## src/rtl/split_ctrl_pkg.sv

```systemverilog
// Shared types and default sizes for the 2-way splitter route controller.
package split_ctrl_pkg;

    // Default packet and destination field widths
    localparam int DEF_DATA_W  = 11;
    localparam int DEF_DEST_W  = 4;
    localparam int DEF_CREDITS = 4;
    localparam int DEF_CNT_W   = 16;

    // Sequencer states: wait for a packet, wait for credit, push token, push packet
    typedef enum logic [1:0] {
        IDLE      = 2'd0,
        WAIT_CRED = 2'd1,
        SEND_CTRL = 2'd2,
        SEND_DATA = 2'd3
    } state_e;

    // Output select: 0 = eject locally, 1 = forward
    typedef logic sel_t;

endpackage

```

## src/rtl/credit_counter.sv

```systemverilog
// Per-output credit counter tracking free slots in one downstream buffer.
// Starts full, drops by one when a packet is committed to this output and
// rises by one on each returned credit. A return that would exceed the
// buffer depth leaves the count alone and raises a sticky error flag.
module credit_counter
    import split_ctrl_pkg::*;
#(
    parameter int CREDITS = DEF_CREDITS,
    parameter int CRED_W  = $clog2(CREDITS + 1)
) (
    input  logic              clk,
    input  logic              reset,
    input  logic              inc,
    input  logic              dec,
    output logic [CRED_W-1:0] count,
    output logic              zero,
    output logic              overflow_err
);

    localparam logic [CRED_W-1:0] CRED_FULL = CRED_W'(CREDITS);

    // Credit count and sticky overflow flag; simultaneous inc and dec cancel out
    always_ff @(posedge clk or posedge reset) begin
        if (reset) begin
            count        <= CRED_FULL;
            overflow_err <= 1'b0;
        end else if (inc && !dec) begin
            if (count == CRED_FULL) begin
                overflow_err <= 1'b1;
            end else begin
                count <= count + 1'b1;
            end
        end else if (dec && !inc) begin
            if (count != '0) begin
                count <= count - 1'b1;
            end
        end
    end

    assign zero = (count == '0);

endmodule

```

## src/rtl/split_2_route_ctrl.sv

```systemverilog
// Route sequencer in front of a 2-way packet splitter.
// Takes one packet, decides eject (dest == MY_ADDR) or forward, reserves a
// downstream credit for that output, then hands the splitter the route token
// followed by the packet itself. Delivered packets are counted per output.
module split_2_route_ctrl
    import split_ctrl_pkg::*;
#(
    parameter int                 DATA_W  = DEF_DATA_W,
    parameter int                 DEST_W  = DEF_DEST_W,
    parameter logic [DEST_W-1:0]  MY_ADDR = '0,
    parameter int                 CREDITS = DEF_CREDITS,
    parameter int                 CNT_W   = DEF_CNT_W
) (
    input  logic              clk,
    input  logic              reset,
    input  logic [DATA_W-1:0] in_data,
    input  logic              in_valid,
    output logic              in_ready,
    output logic              ctrl_data,
    output logic              ctrl_valid,
    input  logic              ctrl_ready,
    output logic [DATA_W-1:0] dat_data,
    output logic              dat_valid,
    input  logic              dat_ready,
    input  logic [1:0]        credit_ret,
    output logic [CNT_W-1:0]  pkt_cnt0,
    output logic [CNT_W-1:0]  pkt_cnt1,
    output logic              credit_err,
    output logic              busy
);

    localparam int                CRED_W    = $clog2(CREDITS + 1);
    localparam logic [CRED_W-1:0] CRED_FULL = CRED_W'(CREDITS);

    state_e              state;
    state_e              state_next;
    logic [DATA_W-1:0]   pkt_q;
    sel_t                sel_q;
    sel_t                sel_in;
    sel_t                sel_cur;
    logic                enter_ctrl;
    logic [1:0]          cred_dec;
    logic [1:0]          cred_zero;
    logic [1:0]          cred_err;
    logic [CRED_W-1:0]   cred_cnt0;
    logic [CRED_W-1:0]   cred_cnt1;

    assign sel_in = sel_t'(in_data[DATA_W-1 -: DEST_W] != MY_ADDR);

    // A credit is taken from the chosen output only on the step into SEND_CTRL
    assign cred_dec[0] = enter_ctrl && (sel_cur == 1'b0);
    assign cred_dec[1] = enter_ctrl && (sel_cur == 1'b1);

    credit_counter #(
        .CREDITS (CREDITS),
        .CRED_W  (CRED_W)
    ) u_credit0 (
        .clk          (clk),
        .reset        (reset),
        .inc          (credit_ret[0]),
        .dec          (cred_dec[0]),
        .count        (cred_cnt0),
        .zero         (cred_zero[0]),
        .overflow_err (cred_err[0])
    );

    credit_counter #(
        .CREDITS (CREDITS),
        .CRED_W  (CRED_W)
    ) u_credit1 (
        .clk          (clk),
        .reset        (reset),
        .inc          (credit_ret[1]),
        .dec          (cred_dec[1]),
        .count        (cred_cnt1),
        .zero         (cred_zero[1]),
        .overflow_err (cred_err[1])
    );

    assign credit_err = |cred_err;

    // State register
    always_ff @(posedge clk or posedge reset) begin
        if (reset) begin
            state <= IDLE;
        end else begin
            state <= state_next;
        end
    end

    // Next-state logic; also decides which output is being charged a credit
    always_comb begin
        state_next = state;
        enter_ctrl = 1'b0;
        sel_cur    = sel_q;
        unique case (state)
            IDLE: begin
                if (in_valid) begin
                    sel_cur = sel_in;
                    if (!cred_zero[sel_in]) begin
                        state_next = SEND_CTRL;
                        enter_ctrl = 1'b1;
                    end else begin
                        state_next = WAIT_CRED;
                    end
                end
            end
            WAIT_CRED: begin
                if (!cred_zero[sel_q]) begin
                    state_next = SEND_CTRL;
                    enter_ctrl = 1'b1;
                end
            end
            SEND_CTRL: begin
                if (ctrl_ready) begin
                    state_next = SEND_DATA;
                end
            end
            SEND_DATA: begin
                if (dat_ready) begin
                    state_next = IDLE;
                end
            end
            default: begin
                state_next = IDLE;
            end
        endcase
    end

    // Handshake outputs driven purely from state so they hold steady until accepted
    always_comb begin
        in_ready   = 1'b0;
        ctrl_valid = 1'b0;
        ctrl_data  = 1'b0;
        dat_valid  = 1'b0;
        dat_data   = '0;
        unique case (state)
            IDLE: begin
                in_ready = !reset;
            end
            SEND_CTRL: begin
                ctrl_valid = 1'b1;
                ctrl_data  = sel_q;
            end
            SEND_DATA: begin
                dat_valid = 1'b1;
                dat_data  = pkt_q;
            end
            default: begin
            end
        endcase
    end

    assign busy = (state != IDLE);

    // Capture the packet and its route when it is accepted in IDLE
    always_ff @(posedge clk or posedge reset) begin
        if (reset) begin
            pkt_q <= '0;
            sel_q <= 1'b0;
        end else if ((state == IDLE) && in_valid) begin
            pkt_q <= in_data;
            sel_q <= sel_in;
        end
    end

    // Saturating delivered-packet counters, bumped on the data handshake
    always_ff @(posedge clk or posedge reset) begin
        if (reset) begin
            pkt_cnt0 <= '0;
            pkt_cnt1 <= '0;
        end else if ((state == SEND_DATA) && dat_ready) begin
            if (sel_q == 1'b0) begin
                if (pkt_cnt0 != '1) begin
                    pkt_cnt0 <= pkt_cnt0 + 1'b1;
                end
            end else begin
                if (pkt_cnt1 != '1) begin
                    pkt_cnt1 <= pkt_cnt1 + 1'b1;
                end
            end
        end
    end

    // Credit counts can never climb above the downstream buffer depth
    assert property (@(posedge clk) disable iff (reset)
        (cred_cnt0 <= CRED_FULL) && (cred_cnt1 <= CRED_FULL));

endmodule
```

## config.mk

```make
export PLATFORM = asap7
export DESIGN_NAME = split_2_route_ctrl
export DESIGN_NICKNAME = d
export VERILOG_FILES = /design/src/rtl/split_ctrl_pkg.sv /design/src/rtl/credit_counter.sv /design/src/rtl/split_2_route_ctrl.sv
export SDC_FILE = /design/constraint.sdc
export NUM_CORES = 1
export LEC_CHECK = 0
export BUFFER_PORTS_ARGS = -buffer_cell BUFx2_ASAP7_75t_R
export CORE_MARGIN = 3
export CORE_UTILIZATION = 56
export CORNER = WC
export DETAILED_ROUTE_END_ITERATION = 7
export PLACE_DENSITY = 0.82
export RECOVER_POWER = 50
export SLEW_MARGIN = 20
export SYNTH_ARGS = -nofsm -noshare
export SYNTH_HDL_FRONTEND = slang
export SYNTH_HIERARCHICAL = 1
export SYNTH_MINIMUM_KEEP_SIZE = 0
export SYNTH_SLANG_ARGS = --single-unit
```

## constraint.sdc

```tcl
# times in ps, capacitances in fF
create_clock -name clk -period 640 [get_ports clk]
set_clock_uncertainty 15 [all_clocks]
set_input_delay 96 -clock clk [delete_from_list [all_inputs] [get_ports clk]]
set_output_delay 96 -clock clk [all_outputs]
set_load 2 [all_outputs]
```

==> Word-level counts from Yosys, hierarchy flattened <==
Index checks and enable logic that the tools add are counted.
{ "op_classes": {"add_sub_neg": 6, "magnitude_cmp": 2, "n_eq_ne": 13, "n_mux": 29, "n_bitwise": 2, "reduce_logical": 32} }
{ "op_table": {"columns": ["op", "n"], "rows": [
  ["$add 16x1->16 const B", 2],
  ["$ne 16x16->1 const B", 2],
  ["$mux 3", 8],
  ["$mux 1", 13],
  ["$ne 2x2->1 const B", 6],
  ["$reduce_and 3->1", 4],
  ["$mux 11", 1],
  ["$mux 2", 5],
  ["$reduce_bool 2->1", 5],
  ["$logic_and 1x1->1", 8],
  ["$pmux 2 s4", 1],
  ["$add 3x1->3 const B", 2],
  ["$eq 3x3->1 const B", 2],
  ["$logic_not 3->1", 2],
  ["$reduce_bool 3->1", 2],
  ["$sub 3x1->3 const B", 2],
  ["$logic_not 1->1", 5],
  ["$eq 2x2->1 const B", 2],
  ["$lt 1x2->1 const B", 2],
  ["$reduce_and 2->1", 2],
  ["$reduce_and 4->1", 1],
  ["$reduce_bool 4->1", 1],
  ["$eq 2x1->1 const B", 1],
  ["$logic_not 2->1", 1],
  ["other kinds (3)", 4]
]} }
{ "word_totals": {"register_bits": 54, "elab_cells": 93} }

==> Logic depth before layout (Yosys ltp) <==
Gate-level depths: netlist of run 1.
{ "logic_depth": {"word_depth": 11, "depth_mapped": 12, "depth_no_buf": 10} }

==> Cells and area by module <==
Netlist of run 1, hierarchy kept.
{ "by_module_without_submodules": {"columns": ["mod", "instances", "cells_per_inst", "area_each_um2"], "rows": [
  ["split_2_route_ctrl", 1, 240, 35.211],
  ["credit_counter", 2, 29, 3.791]
]} }

==> Least setup slack after synthesis of run 1 <==
No wires, ideal clock.
{ "synth_path": {"path_type": "reg2reg", "startpoint": "register state[0]", "endpoint": "register u_credit1.count[2]", "setup_time_ps": 10.6, "arrival_ps": 507.5, "t_required_ps": 614.4, "setup_slack_ps": 106.9, "path_stages_with_launch": 13, "n_path_buf": 3, "period_less_slack_ps": 533.1, "path_cell_list": "DFFASRHQNx1 BUFx3 NAND2x1 OR2x2 BUFx2 NOR2x1 AO21x1 INVx1 AND2x2 AND3x1 OAI21x1 OA211x2 BUFx6f"} }
{ "synth_via": {"elab_chain_len": 7, "word_cells_on_any_way": 13, "classes_between": "eq/ne: 2; mux: 3; reduce/logical: 8"} }
{ "synth_rtl": {"columns": ["item", "line", "text"], "rows": [
  ["start, declared", "split_2_route_ctrl.sv:35", "state_e state;"],
  ["start signal, assigned", "split_2_route_ctrl.sv:87", "state <= state_next;"],
  ["$eq 2x1->1 / $logic_not 2->1 (equally long branches)", "split_2_route_ctrl.sv:96", "unique case (state)"],
  ["$pmux 1 s2 / $mux 1 (equally long branches)", "split_2_route_ctrl.sv:96", null],
  ["$logic_and 1x1->1 *", "split_2_route_ctrl.sv:52", "assign cred_dec[1] = enter_ctrl && (sel_cur == 1'b1);"],
  ["via cred_dec[1]", "split_2_route_ctrl.sv:42", "logic [1:0] cred_dec;"],
  ["$logic_not 1->1", "credit_counter.sv:27", "end else if (inc && !dec) begin"],
  ["$logic_and 1x1->1", "credit_counter.sv:27", null],
  ["$ne 2x2->1 (no line) / $reduce_bool 2->1 (equally long branches)", null, null],
  ["$reduce_and 3->1 (no line)", null, null],
  ["end signal, assigned", "credit_counter.sv:31", "count <= count + 1'b1;"],
  ["end signal, assigned", "credit_counter.sv:35", "count <= count - 1'b1;"],
  ["end, declared", "credit_counter.sv:15", "output logic [CRED_W-1:0] count,"]
]} }
The timed path passes the listed nets; every way through them passes the cells marked *.
A chain may end at the register's enable or synchronous reset.

==> Final worst setup path of run 1 <==
{ "layout_path": {"startpoint": "register state[0]", "endpoint": "register u_credit1.count[1]"} }
The elaborated chain is that of the path after synthesis.

==> out/qor.yml, run 1 <==
power:
  ir_drop_uv: 2000
  cellLeakagePower_nw: 491
  p_per_area_nw_per_um2: 6140
setup_path:
  critPathArrivalTime_ps: 583
  timing.critical_path.buf_inv: 2
  worstPathCellList: "NAND2x1, OR2x2, NOR2x1, AO21x1, INVx1, AND2x2, INVx1, AND3x1, OR3x1, OAI21x1"
  worstSetupStartpointType: "register"
  slowest_stage: "DFFASRHQNx1"
  path_common_cell: "INVx1"
  critPathKind: "register to register"
  critPathMaxStageDelay_ps: 152
  endpoint_kind: "register"
  worstPathRequired_ps: 685
  crit_family: "simple AND/OR/NAND/NOR gates"
  critPathMaxFanout: 9
detailed_routing:
  drcViolationCount: 0
  detail_route.vias_per_cell: 6.17
  vias: 2968
  ant_nets: 0
  totalWireLength_um: 883
  firstDrtPassIters: 3
  wire_per_inst_um: 1.84
  drt_iter0_markers: 58
place:
  place_congestion: 0.510
  hpwl_um: 733
  portBuffers: 66
clock_tree:
  cts.sinks: 54
  htreeDepth: 2
  clockBufferDepth: 2
  insertion_delay_ps: 88
  root_buffer: "BUFx2"
  clk_pin_slew_ps: 73
  cts_resized: 0
  cts_setup_buffers: 0
  numCtsBuffers: 5
  cts_tree: "built"
global_routing:
  grt_pass1_vias: 2714
  grt_max_degree: 37
  overflow: 0
  track_usage: 0.0490
  grt_pass1_wl_um: 1360
timing:
  setup_viol: 0
  finalMaxSlewViolations: 0
  rsz0062_at_grt: "no"
  fmax_mhz: 1860
  hold_violations: 0
  fin_crit_sh: 0.841
  period_needed_ps: 538
  setup_tns_ps: 0
  worst_pin_slew_ps: 157
  relSlewSlack: 0.509
die:
  rows: 31
  die_x_um: 14.7
  die-area_sq_um: 217
  start_util: 0.588
  core_area_sq_um: 72.8
  io_pins: 67
  fp.dieH_um: 14.7
synthesis:
  synth_largest_area_cell: "DFFASRHQNx1"
  syn_inst: 298
  ys.flop_type: "DFFASRHQNx1"
  yosysMostFrequentCell: "DFFASRHQNx1"
  synthArstFlopShare: 1.00
  syn_area_sq_um: 42.8
  yosysUniqueCellTypes: 28
  synth_warnings: 34
  ys_ff_latch: 54
  yosysSeqAreaShare: 0.478
  netlist_top_cells_count: "54 x DFFASRHQNx1, 52 x INVx1, 24 x XNOR2x2, 22 x NOR2x1, 17 x OR3x1"
  synth_top_area_frac: 0.478
  synth.area.top_cells: "DFFASRHQNx1 48%, XNOR2x2 9.0%, INVx1 5.3%"
  synth_area_per_cell_sq_um: 0.144
flow_run:
  drv_cap: 0
cells_and_area:
  drive_gt1_frac: 0.356
  nets: 436
  final_util: 0.715
  syn_to_final_growth_pct: 21.5
  num_antenna_cells: 0
outcome:
  outcome: "complete, no violations"
hold_path:
  min_path_type: "primary input to register"
[state kept, by name (all words and copies together) (netlist names)]
| signal | flops |
|---|---|
| pkt_q | 11 |
| state | 2 |
| u_credit0/overflow_err | 1 |
| u_credit1/overflow_err | 1 |
| pkt_cnt0 | 16 |
| u_credit0/count | 3 |
| u_credit1/count | 3 |
| pkt_cnt1 | 16 |
| sel_q | 1 |
[layout by cell type (no fill, tap or decap), types with 7 or more instances in the layout]
cell          n
OAI21x1      12
NAND2x1      15
OR3x1        17
XNOR2x2      24
INVx1        52
NOR2x1       22
OA21x2       14
OR4x1        14
TIEHIx1      54
DFFASRHQNx1  54
AO21x1        7
BUFx2        76
AND2x2       11
AND3x1       10
[worst register-to-register path, stage by stage, from the launching register on]
cell and delay [ps]:
DFFASRHQNx1 152, NAND2x1 63, OR2x2 49, NOR2x1 18, AO21x1 38, INVx1 19
AND2x2 39, INVx1 19, AND3x1 35, OR3x1 52, OAI21x1 14
[stage by stage]
stage / total power [mW] / hold WS [ps] / std cells / cell area [sq um] / setup WS [ps]
after floorplan: 0.249 / 66.1 / 349 / 45.0 / 107
after global placement: 0.279 / 74.0 / 470 / 51.0 / 115
after detailed placement: 0.282 / 75.5 / 470 / 51.0 / 107
after CTS: 0.322 / 11.7 / 479 / 51.9 / 100
after global routing: 0.333 / 3.88 / 481 / 52.0 / 79.6
final: 0.319 / 13.9 / 481 / 52.0 / 102
[power breakdown]
part	internal, mW	total (mW)	switching (mW)
Sequential	0.103	0.132	0.0287
Combinational	0.0750	0.146	0.0705
Clock	0.0172	0.0415	0.0242
Total	0.195	0.319	0.123
[timing repair]
item                       4_1_cts  5_1_grt
hold buffers                     1        0
setup endpoints to repair        0        0
hold endpoints to repair         6        0
[metal layers]
metal / wire length (um) / global-route usage / vias up
M7: 0 / 0 / -
M6: 0 / 0 / 0
M5: 55 / 0.0207 / 0
M4: 83 / 0.0184 / 48
M3: 446 / 0.105 / 173
M2: 297 / 0.0933 / 1610
M1: - / - / 1137
[worst paths after layout]
| kind | start | to | slack [ps] | cells past startpoint |
|---|---|---|---|---|
| setup / recovery | state[0]$_DFFE_PP0P_ | u_credit1/count[1]$_DFFE_PP0P_ | 102 | 10 |
| hold / removal | in_data[2] | pkt_q[2]$_DFFE_PP0P_ | 14 | 2 |
| setup reg to reg | state[0]$_DFFE_PP0P_ | u_credit1/count[1]$_DFFE_PP0P_ | 102 | 10 |
| hold reg to reg | pkt_cnt1[15]$_DFFE_PP0P_ | pkt_cnt1[15]$_DFFE_PP0P_ | 73 | 1 |
| max in group asynchronous | reset | pkt_cnt0[4]$_DFFE_PP0P_ | 362 | 5 |
| min in group asynchronous | reset | u_credit1/overflow_err$_DFFE_PP0P_ | 21 | 3 |
[cells by family (layout without fill, tap and decap cells)]
logic type,Yosys count,in the layout,share of synthesized area
AO/OA/AOI/OAI,43,43,0.108
XOR/XNOR,27,27,0.102
buffers and inverters,66,136,0.0797
flip-flops,54,54,0.478
other,3,54,0.00307
AND/OR/NAND/NOR,105,105,0.229
[layout make-up]
class                   count  area (sq um)
fillers                   391          20.8
repair buffers             71          5.18
tie cells                  54          2.36
inverters                  57          2.57
clock buffers               7         0.773
well taps                  62          1.81
clock inverters             1        0.0729
multi-input cells         175          18.8
flip-flops and latches     54          20.5
No activity file was read; power rests on OpenSTA's default activity.
==> run 2, diff against run 1 <==
- clock period: 640 -> 520 ps (I/O delays scaled with it)
==> run 2 against run 1 <==
The flow now finishes with violations (max-slew violations). Clock power shrank 5%. Hold slack lost 8.4 ps. Via count increased by 1.7%. Largest cell class unchanged. Largest power group unchanged. Highest routed layer unchanged.
==> out/qor.yml, run 2 (synthesized netlist as in run 1, its figures left out) <==
detailed_routing:
  detail_route.vias_per_cell: 5.93  # -3.9%
  totalWireLength_um: 874  # -1.0%
  dr_wl_m4_um: 80  # -3.6%
  vias: 3018  # +1.7%
  wl_m2_um: 296  # -0.34%
  drt_iter0_markers: 86  # +48%
  ant_nets: 0  # unchanged
  wl_m3_um: 430  # -3.6%
  wire_per_inst_um: 1.72  # -6.5%
  firstDrtPassIters: 4  # +1
  drcViolationCount: 0  # unchanged
clock_tree:
  cts.sinks: 54  # unchanged
  htreeDepth: 2  # unchanged
  insertion_delay_ps: 85  # -3 ps
  root_buffer: "BUFx2"
  clockBufferDepth: 2  # unchanged
  numCtsBuffers: 5  # unchanged
  cts_tree: "built"
  clk_pin_slew_ps: 71  # -3 ps
die:
  fp.dieH_um: 14.7  # unchanged
  core_area_sq_um: 72.8  # unchanged
  die-area_sq_um: 217  # unchanged
  die_x_um: 14.7  # unchanged
  rows: 31  # unchanged
  start_util: 0.588  # unchanged
  io_pins: 67  # unchanged
global_routing:
  track_usage: 0.0490  # -0.0000683
  grt_pass1_vias: 2828  # +4.2%
  grt_pass1_wl_um: 1380  # +0.81%
  overflow: 0  # unchanged
  grt_max_degree: 27  # -27%
cells_and_area:
  syn_to_final_growth_pct: 25.9
  mostFrequentLayoutCells: "105 x BUFx2, 54 x DFFASRHQNx1, 54 x TIEHIx1"
  layout_commonest_cell: "BUFx2"
  final_cell_area_sq_um: 53.9  # +3.6%
  nets: 464  # +6.4%
  fill_cells: 390  # -0.26%
  largest_registers: "pkt_cnt0 (16), pkt_cnt1 (16), pkt_q (11)"
  drive_gt1_frac: 0.398  # +0.0426
  final_util: 0.740  # +0.0254
  num_antenna_cells: 0  # unchanged
setup_path:
  path_common_cell: "INVx1"
  critPathKind: "register to register"
  slowest_stage: "DFFASRHQNx1"
  worstSetupStartpointType: "register"
  critPathArrivalTime_ps: 546  # -37 ps
  endpoint_kind: "register"
  critPathMaxStageDelay_ps: 140  # -12 ps
  critPathMaxFanout: 5  # -4
  worstPathRequired_ps: 565  # -120 ps
  worstPathCellList: "NAND2x2, OR2x2, NOR2x1, AO21x1, INVx1, AND2x2, INVx1, AND3x1, OR3x1, OAI21x1"
timing:
  fmax_mhz: 1990  # +7.4%
  setup_viol: 0  # unchanged
  layout_setup_ws_ps: 18.7  # -82.9 ps
  period_needed_ps: 501  # -37.1 ps
  relSlewSlack: -0.114  # -0.622
  worst_pin_slew_ps: 356  # +199 ps
  finalMaxSlewViolations: 27  # +27
  setup_tns_ps: 0  # unchanged
  fin_crit_sh: 0.964  # +0.123
  rsz0062_at_grt: "no"
  hold_violations: 0  # unchanged
place:
  portBuffers: 66  # unchanged
  place_congestion: 0.525  # +2.9%
  dp_slack_ps: 21.7  # -85.3 ps
  place_area_sq_um: 52.3  # +2.7%
  hpwl_um: 727  # -0.82%
power:
  p_per_area_nw_per_um2: 7340  # +20%
  cellLeakagePower_nw: 519  # +5.5%
  ir_drop_uv: 2720  # +36%
hold_path:
  min_path_type: "primary input to asynchronous set/reset pin"
outcome:
  outcome: "complete, but fails checks"
  violations: "max-slew violations"
flow_run:
  drv_cap: 0  # unchanged
run 2: report_power, final:
group,total (mW),switching [mW],internal (mW)
logic,0.205,0.101,0.103
registers,0.151,0.0242,0.127
clock network,0.0396,0.0282,0.0114
run 2: per-stage QoR:
step	instances	power [mW]	hold WS, ps
final	509	0.395	5.41
after global routing	509	0.414	0.0857
after CTS	508	0.398	4.71
after detailed placement	488	0.358	77.2
after global placement	488	0.355	73.4
after floorplan	349	0.307	48.1
run 2: timing repair:
action | in CTS | in global routing
setup buffers | 0 | 1
setup endpoints to repair | 0 | 12
resized for setup | 0 | 1
endpoints found under the hold margin | 19 | 0
hold buffers | 12 | 0
run 2: final cells by class:
cell class | instances | area (sq um) | share of cell area
Tie cell | 54 | 2.36 | 0.0439
Sequential cell | 54 | 20.5 | 0.380
Inverter | 57 | 2.57 | 0.0476
Clock buffer | 7 | 0.510 | 0.00947
Tap cell | 62 | 1.81 | 0.0336
Clock inverter | 1 | 0.0729 | 0.00135
Timing Repair Buffer | 99 | 7.23 | 0.134
Multi-Input combinational cell | 175 | 18.8 | 0.350
run 2: final timing paths:
kind | from | end | slack [ps] | cells after the start
worst max register to register | state[1]$_DFFE_PP0P_ | u_credit1/count[1]$_DFFE_PP0P_ | 19 | 10
worst min-delay path | reset | u_credit1/overflow_err$_DFFE_PP0P_ | 5 | 3
max in group asynchronous | reset | pkt_cnt1[2]$_DFFE_PP0P_ | 181 | 4
min in group clk | dat_ready | state[0]$_DFFE_PP0P_ | 16 | 3
worst min register to register | pkt_cnt1[14]$_DFFE_PP0P_ | pkt_cnt1[15]$_DFFE_PP0P_ | 73 | 1
worst max-delay path | state[1]$_DFFE_PP0P_ | u_credit1/count[1]$_DFFE_PP0P_ | 19 | 10
run 2: routing by layer:
metal / part of all wire / GRT usage
M7: 0 / 0
M6: 0 / 0
M5: 0.077 / 0.0222
M4: 0.092 / 0.0191
M3: 0.49 / 0.103
M2: 0.34 / 0.0934
run 2: critical path: cells and delay by family, from the launching register on:
| family | cells | cell delay, ps |
|---|---|---|
| simple gates | 6 | 229 |
| flops | 1 | 140 |
| compound gates | 2 | 52 |
| buf+inv | 2 | 38 |
